`src/rtl/boot_load_ctrl.sv`:
```
// boot_load_ctrl: boot-time loader for the single-cycle core.
// Keeps the core in reset and receives a program image over a byte stream.
// Image layout: word count N (16-bit, little-endian), 4*N payload bytes
// (little-endian per word), then one byte holding the XOR of the payload.
// Each word is written to instruction memory at word addresses 0..N-1. The
// core is released only when the checksum matches.
// While loading, the loader drives the instruction-memory address port.
// In RUN, the core PC drives it.
module boot_load_ctrl #(
    parameter int ADDR_W  = 6,
    parameter int TIMEOUT = 1000
) (
    input  logic              clk,
    input  logic              reset,
    input  logic              rx_valid,
    input  logic [7:0]        rx_data,
    output logic              rx_ready,
    input  logic              reload,
    input  logic [31:0]       cpu_pc,
    output logic              cpu_reset,
    output logic [ADDR_W-1:0] imem_addr,
    output logic              imem_we,
    output logic [31:0]       imem_wdata,
    output logic              busy,
    output logic              done,
    output logic              error,
    output logic [1:0]        err_code,
    output logic [ADDR_W:0]   loaded_words
);

    typedef enum logic [2:0] {
        S_HDR0,
        S_HDR1,
        S_DATA,
        S_CSUM,
        S_RUN,
        S_ERROR
    } state_t;

    localparam logic [1:0] ERR_NONE = 2'b00;
    localparam logic [1:0] ERR_CSUM = 2'b01;
    localparam logic [1:0] ERR_SIZE = 2'b10;
    localparam logic [1:0] ERR_TIME = 2'b11;

    // The idle counter saturates at TIMEOUT-1. The limit is reached when a
    // further idle cycle is seen at that count.
    localparam int IDLE_W = (TIMEOUT > 1) ? $clog2(TIMEOUT) : 1;
    localparam logic [IDLE_W-1:0] IDLE_MAX = IDLE_W'((TIMEOUT > 0) ? TIMEOUT - 1 : 0);

    // Largest image that fits into instruction memory.
    localparam logic [16:0] MAX_WORDS = 17'(1) << ADDR_W;

    state_t              state;
    state_t              state_nxt;
    logic [1:0]          err_nxt;

    logic                xfer;          // byte handshake completes this cycle
    logic                restart;       // reload accepted: clear the load context
    logic                active;        // states where the idle timer runs
    logic                timed_out;
    logic                last_word;
    logic [15:0]         hdr_n;

    logic [7:0]          n_lo;          // low byte of the word count, held until HDR1
    logic [15:0]         n_words;       // word count of the current image
    logic [1:0]          byte_idx;      // byte position inside the current word
    logic [23:0]         word_buf;      // first three bytes of the current word
    logic [ADDR_W:0]     word_cnt;      // words already handed to memory
    logic [7:0]          xor_acc;       // running XOR of the payload bytes
    logic [IDLE_W-1:0]   idle_cnt;
    logic [ADDR_W-1:0]   wr_addr;       // address of the word being written

    logic                unused_pc_bits;

    assign xfer      = rx_valid & rx_ready;
    assign restart   = reload & ((state == S_RUN) || (state == S_ERROR));
    assign active    = (state == S_HDR1) || (state == S_DATA) || (state == S_CSUM);
    assign timed_out = (TIMEOUT != 0) && active && !xfer && (idle_cnt == IDLE_MAX);

    // The current word is the last one when the running word count plus one
    // equals N. The oversize check limits N, so the count never wraps.
    assign last_word = ((16'(word_cnt) + 16'd1) == n_words);

    assign loaded_words = word_cnt;

    // Address port: the core owns it only while it runs.
    // Otherwise the loader write index drives it.
    assign imem_addr = (state == S_RUN) ? cpu_pc[ADDR_W+1:2] : wr_addr;

    // PC byte offset and high bits are outside the instruction-memory range.
    assign unused_pc_bits = ^{cpu_pc[31:ADDR_W+2], cpu_pc[1:0]};

    // State register and latched error code.
    always_ff @(posedge clk) begin
        if (reset) begin
            state    <= S_HDR0;
            err_code <= ERR_NONE;
        end else begin
            state    <= state_nxt;
            err_code <= err_nxt;
        end
    end

    // Next-state logic. A byte accepted in the same cycle the idle limit
    // is hit wins over the timeout.
    always_comb begin
        state_nxt = state;
        err_nxt   = err_code;
        hdr_n     = {rx_data, n_lo};
        case (state)
            S_HDR0: begin
                if (xfer) state_nxt = S_HDR1;
            end
            S_HDR1: begin
                if (xfer) begin
                    if ({1'b0, hdr_n} > MAX_WORDS) begin
                        state_nxt = S_ERROR;
                        err_nxt   = ERR_SIZE;
                    end else if (hdr_n == 16'd0) begin
                        state_nxt = S_CSUM;
                    end else begin
                        state_nxt = S_DATA;
                    end
                end else if (timed_out) begin
                    state_nxt = S_ERROR;
                    err_nxt   = ERR_TIME;
                end
            end
            S_DATA: begin
                if (xfer) begin
                    if (byte_idx == 2'd3 && last_word) state_nxt = S_CSUM;
                end else if (timed_out) begin
                    state_nxt = S_ERROR;
                    err_nxt   = ERR_TIME;
                end
            end
            S_CSUM: begin
                if (xfer) begin
                    if (rx_data == xor_acc) begin
                        state_nxt = S_RUN;
                    end else begin
                        state_nxt = S_ERROR;
                        err_nxt   = ERR_CSUM;
                    end
                end else if (timed_out) begin
                    state_nxt = S_ERROR;
                    err_nxt   = ERR_TIME;
                end
            end
            S_RUN: begin
                if (reload) state_nxt = S_HDR0;
            end
            S_ERROR: begin
                if (reload) begin
                    state_nxt = S_HDR0;
                    err_nxt   = ERR_NONE;
                end
            end
            default: begin
                state_nxt = S_HDR0;
                err_nxt   = ERR_NONE;
            end
        endcase
    end

    // Output decode from the state register.
    // cpu_reset therefore drops on the cycle after the checksum byte.
    always_comb begin
        rx_ready  = 1'b0;
        cpu_reset = 1'b1;
        busy      = 1'b0;
        done      = 1'b0;
        error     = 1'b0;
        case (state)
            S_HDR0: rx_ready = 1'b1;
            S_HDR1, S_DATA, S_CSUM: begin
                rx_ready = 1'b1;
                busy     = 1'b1;
            end
            S_RUN: begin
                cpu_reset = 1'b0;
                done      = 1'b1;
            end
            S_ERROR: error = 1'b1;
            default: ;
        endcase
    end

    // Idle timer: counts non-transfer cycles while a load is in progress.
    always_ff @(posedge clk) begin
        if (reset || restart) begin
            idle_cnt <= '0;
        end else if (xfer || !active) begin
            idle_cnt <= '0;
        end else if (idle_cnt != IDLE_MAX) begin
            idle_cnt <= idle_cnt + IDLE_W'(1);
        end
    end

    // Load datapath.
    // - Header capture and word assembly.
    // - Checksum accumulation.
    // - A registered one-cycle write strobe after each fourth payload byte.
    // The byte stream is never stalled by a write.
    always_ff @(posedge clk) begin
        if (reset) begin
            n_lo       <= '0;
            n_words    <= '0;
            byte_idx   <= '0;
            word_buf   <= '0;
            word_cnt   <= '0;
            xor_acc    <= '0;
            wr_addr    <= '0;
            imem_we    <= 1'b0;
            imem_wdata <= '0;
        end else begin
            imem_we <= 1'b0;
            if (restart) begin
                n_lo     <= '0;
                n_words  <= '0;
                byte_idx <= '0;
                word_buf <= '0;
                word_cnt <= '0;
                xor_acc  <= '0;
                wr_addr  <= '0;
            end else if (xfer) begin
                case (state)
                    S_HDR0: n_lo <= rx_data;
                    S_HDR1: n_words <= hdr_n;
                    S_DATA: begin
                        xor_acc  <= xor_acc ^ rx_data;
                        byte_idx <= byte_idx + 2'd1;
                        case (byte_idx)
                            2'd0: word_buf[7:0]   <= rx_data;
                            2'd1: word_buf[15:8]  <= rx_data;
                            2'd2: word_buf[23:16] <= rx_data;
                            default: begin
                                imem_we    <= 1'b1;
                                imem_wdata <= {rx_data, word_buf};
                                wr_addr    <= word_cnt[ADDR_W-1:0];
                                word_cnt   <= word_cnt + (ADDR_W+1)'(1);
                            end
                        endcase
                    end
                    default: ;
                endcase
            end
        end
    end

endmodule

```
`config.mk`:
```
export PLATFORM = asap7
export DESIGN_NAME = boot_load_ctrl
export DESIGN_NICKNAME = d
export VERILOG_FILES = /design/src/rtl/boot_load_ctrl.sv
export SDC_FILE = /design/constraint.sdc
export NUM_CORES = 1
export LEC_CHECK = 0
export ABC_AREA = 1
export BUFFER_PORTS_ARGS = -buffer_cell BUFx2_ASAP7_75t_R
export CAP_MARGIN = 15
export CORE_ASPECT_RATIO = 1.25
export CORE_MARGIN = 1
export CORE_UTILIZATION = 40
export CORNER = BC
export DETAILED_ROUTE_END_ITERATION = 12
export SYNTH_ARGS = -nofsm -noshare
export SYNTH_HDL_FRONTEND = slang
export SYNTH_SLANG_ARGS = --single-unit
```
`constraint.sdc`:
```
# times in ps, capacitances in fF
create_clock -name clk -period 190 [get_ports clk]
set_input_delay 19 -clock clk [delete_from_list [all_inputs] [get_ports clk]]
set_output_delay 19 -clock clk [all_outputs]
set_load 1 [all_outputs]
```
Word level (Yosys, flattened, before mapping)
Index checks and enable logic that the tools add are counted.
{"block": "totals", "wordCells": 103, "output_inout_bits": 53, "input_bits": 44, "regBits": 119}
{"block": "op_classes", "reduce_logical": 31, "muxes": 26, "eq_ne": 19, "bitwise_logic": 8, "addsub": 4, "n_lt_le_gt_ge": 1}
{"op": "$mux 3", "n": 8}
{"op": "$eq 8x16->1", "n": 1}
{"op": "$gt 16x7->1 const B", "n": 1}
{"op": "$logic_not 16->1", "n": 1}
{"op": "$pmux 3 s5", "n": 1}
{"op": "$reduce_and 3->1", "n": 5}
{"op": "$mux 2", "n": 7}
{"op": "$add 10x1->10 const B", "n": 1}
{"op": "$eq 10x10->1 const B", "n": 1}
{"op": "$ne 10x10->1 const B", "n": 1}
{"op": "$pmux 2 s5", "n": 1}
{"op": "$add 7x1->8 const B", "n": 1}
{"op": "$eq 8x8->1", "n": 1}
{"op": "$mux 1", "n": 8}
{"op": "$reduce_or 2->1", "n": 4}
{"op": "$reduce_or 4->1", "n": 2}
{"op": "$xor 8x8->8", "n": 1}
{"op": "$add 7x1->7 const B", "n": 1}
{"op": "$eq 3x2->1 const B", "n": 2}
{"op": "$eq 3x3->1 const B", "n": 2}
{"op": "$mux 6", "n": 1}
{"op": "$ne 2x2->1 const B", "n": 3}
{"op": "$ne 3x2->1 const B", "n": 2}
{"op": "$reduce_and 2->1", "n": 3}
{"op": "16 further kinds", "n": 30}

Depth between registers and ports, before layout
{"block": "logic_depth", "ltp_word": 10, "mapped_depth": 12, "ltp_nobuf": 12}

Worst setup path before layout
Ideal clock, no wire load.
{"block": "synth_timing", "kind": "reg-to-reg", "from": "register state[2]", "to": "register word_buf[21]", "n_path_buf": 3, "arrival_ps": 187.8, "t_required_ps": 179.9, "setup_slack_ps": -7.9, "stages_incl_launch_ff": 10, "synth_period_minus_slack_ps": 197.9, "setup_ps": 10.1, "path_cell_list": "DFFHQNx1 > NAND2x2 > INVx2 > AND3x1 > BUFx6f > AND3x1 > BUFx6f > BUFx12f > NAND2x1 > OA211x2"}
{"block": "synth_between", "elab_chain_len": 5, "word_cells_on_any_way": 13, "cone_classes": "5 x eq/ne; 1 x mux; 2 x bitwise; 5 x reduce/logical"}
{"element": "start, declared", "line": "53", "text": "state_t state;"}
{"element": "start signal, assigned", "line": "99", "text": "state <= state_nxt;"}
{"element": "$eq 3x1->1 (tied with other cells)", "line": "174", "text": "case (state)"}
{"element": "$reduce_or 4->1 (no line)"}
{"element": "$mux 1", "line": "174"}
{"element": "$and 1x1->1", "line": "75", "text": "assign xfer = rx_valid & rx_ready;"}
{"element": "$reduce_and 3->1 (no line)"}
{"element": "end signal, assigned", "line": "236", "text": "2'd2: word_buf[23:16] <= rx_data;"}
{"element": "end, declared", "line": "67", "text": "logic [23:0] word_buf;"}
Parallel ways exist; a longest one is shown, timed or not.
A chain may end at the register's enable or synchronous reset.

Worst setup path in the final report
{"block": "layout_timing", "from": "register state[2]", "to": "output imem_addr[3]"}
{"block": "layout_between", "elab_chain_len": 2}
{"element": "$eq 3x3->1", "line": "88", "text": "assign imem_addr = (state == S_RUN) ? cpu_pc[ADDR_W+1:2] : wr_addr;"}
{"element": "$mux 6", "line": "88"}
{"element": "end, declared", "line": "21", "text": "output logic [ADDR_W-1:0] imem_addr,"}
Every way passes these cells.

==> impl_metrics.yaml <==
floorplanning:
  fp.dieH_um: 17.9
  die_area_um2: 264
  core-area_um2: 199
  num_rows: 58
  io_pins: 97
  die_w_um: 14.7
  start_util: 0.407
setup_path:
  path_max_fanout: 7
  crit_start: "state[2]$_SDFFE_PP0P_"
  reg2reg_from: "loaded_words[1]$_SDFFE_PP0P_"
  critical_path_arrival_ps: 184
  crit_path_start_kind: "flip-flop"
  crit_type: "flip-flop to output port"
  crit_path_end_kind: "output port"
  worstPathRequired_ps: 171
clocking:
  path_clk_slew_ps: 11
  cts_sinks: 119
  cts_tree: "done"
  cts.htree.levels: 4
  cts_buffers: 17
  cts_root_buffer: "BUFx4"
  clk_latency_ps: 61
  clock_path_buffers: 2
grt:
  grt_usage: 0.0759
  grt_overflow: 0
  grt_pass1_vias: 5397
  grt_pass1_wl_um: 2540
  grt_max_degree: 36
sta:
  min_period_ps: 203
  slew_headroom: 0.847
  worst_pin_slew_ps: 49.0
  fin_ws_ps: -12.6
  whs_ps: 2.62
  clock_skew_ps: 3.21
  final_max_slew_viol_count: 0
  fmax_ghz: 4.94
  hold_violations: 0
  fin_tns_setup_ps: -81.6
  setup_viol: 9
  period_share: 1.07
  rsz0062_at_grt: "true"
logic_synthesis:
  ys.warnings.count: 1
  synth_most_common_cell: "DFFHQNx1"
  yosysTopAreaCellShare: 0.429
  yosysTopAreaCell: "DFFHQNx1"
  synth_ff_type: "DFFHQNx1"
  avgSynthCellArea_um2: 0.129
  synth.distinct_cells: 31
  syn_nets: 671
  synthTopCellsByArea: "DFFHQNx1 43%, OA21x2 9.6%, NAND2x1 6.2%"
  yosysSeqAreaShare: 0.429
  ys_ff_latch: 119
  synth_area_um2: 80.9
  synth_cells: 627
  netlist_top_cells_count: "119 x DFFHQNx1, 112 x INVx1, 76 x OA21x2"
  async_flop_share: 0
detailed_routing:
  dr_wl_m4_um: 85
  drt-wirelength-per-cell_um: 1.79
  totalWireLength_um: 1620
  wl_m3_um: 853
  wl_m2_um: 612
  vias: 5635
  drt_pass1_iterations: 4
  antenna_left: 0
  vias_per_cell: 6.22
  dr.first_iter.drc_count: 105
  drc: 0
finish:
  fin_util: 0.516
  drive_gt1_frac: 0.462
  instances_no_fill: 906
  num_antenna_cells: 0
  area_delta_synth_final_pct: 26.8
  nets: 823
placed_design:
  dp_cells: 828
  place_congestion: 0.567
  io_buffers: 70
  dp.final_hpwl_um: 1140
pwr:
  p_leak_nw: 74.0
  ir_drop_mv: 7.54
  power_density_nw_per_um2: 24000
worst_hold_path:
  hold_path_class: "input pin to flip-flop"
  holdCritStartpoint: "rx_data[4]"
run_status:
  status: "complete, but fails checks"
  violations: "setup timing"
run:
  drv_cap: 0
==> cells by family after synthesis <==
| family | after synthesis | synth area share |
|---|---|---|
| AOI/OAI and AO/OA | 204 | 0.270 |
| xor gates and xnor gates | 17 | 0.0337 |
| buffers and inverters | 152 | 0.108 |
| DFF | 119 | 0.429 |
| and+or+nand+nor | 135 | 0.159 |
==> timing repair <==
action / in CTS / in global routing
endpoints found under the setup margin: 14 / 74
gates cloned: 0 / 4
setup buffers: 10 / 7
hold buffers: 26 / 1
endpoints found under the hold margin: 20 / 1
pin swaps: 7 / 17
gates resized for setup: 27 / 22
==> final timing paths <==
check	depth (start not counted)	to	slack [ps]
hold / removal	4	imem_wdata[28]$_SDFFE_PP0P_	3
setup / recovery	6	imem_addr[3]	-13
setup reg to reg	9	state[0]$_SDFFE_PP0P_	-5
hold reg to reg	1	n_words[14]$_SDFFE_PP0P_	37
==> report_power, final <==
part | switching (mW) | total, mW | internal (mW)
Clock | 0.393 | 1.25 | 0.857
Combinational | 0.114 | 0.222 | 0.108
Sequential | 0.0148 | 0.989 | 0.975
==> final cells by class <==
| cell class | count | area (um^2) |
|---|---|---|
| clock inverter | 2 | 0.175 |
| sequential | 119 | 34.7 |
| fill | 999 | 96.1 |
| timing repair buffer | 164 | 14.1 |
| inverter | 120 | 5.54 |
| clock buffer | 28 | 5.79 |
| multi-input combinational | 357 | 38.9 |
| tap | 116 | 3.38 |
==> per-stage QoR <==
step | setup WS, ps | total power [mW] | area [um^2]
2_1_floorplan | -3.18 | 1.16 | 81.1
6_report | -12.6 | 2.46 | 103
5_1_grt | -19.8 | 2.51 | 103
3_3_place_gp | -7.38 | 1.20 | 90.8
3_5_place_dp | -12.4 | 1.20 | 90.8
4_1_cts | -14.1 | 2.46 | 100
==> cell usage in the layout, fill, tap and decap left out, types with 3 or more instances in the layout <==
master and instances:
DFFHQNx1 116, INVx1 109, BUFx2 92, OA21x2 76
BUFx3 61, NAND2x1 55, AO21x1 37, AOI21x1 34
OA211x2 32, NOR2x1 19, AND3x1 18, XOR2x2 16
BUFx10 16, AND2x2 11, OAI21x1 10, AO22x1 10
BUFx6f 9, INVx2 6, AND3x4 6, NOR2x2 5
BUFx12 5, NAND3x1 4, AND4x1 4, AND2x4 3
NAND2x2 3, NOR3x1 3, INVx3 3, BUFx4f 3
DFFHQNx2 3, BUFx12f 3
==> sequential cells by signal (all words and copies together) (netlist names), 2 cells and up <==
register and flops:
byte_idx 2, err_code 2, idle_cnt 10, imem_wdata 32
loaded_words 7, n_lo 8, n_words 16, state 3
word_buf 24, wr_addr 6, xor_acc 8
==> critical path: stages (launching register included) <==
cell,delay (ps)
DFFHQNx2,43
BUFx6f,16
INVx5,6
AND3x4,20
INVx4,7
AO21x1,16
BUFx3,13
==> routing by layer <==
layer / vias to the layer above / share of wire / GRT usage
M7: - / 0 / 0
M6: 0 / 0 / 0
M5: 0 / 0.043 / 0.0289
M4: 72 / 0.052 / 0.0225
M3: 207 / 0.53 / 0.162
M2: 3015 / 0.38 / 0.155
M1: 2341 / - / -
Note: power is estimated with default switching activity, not from simulation.
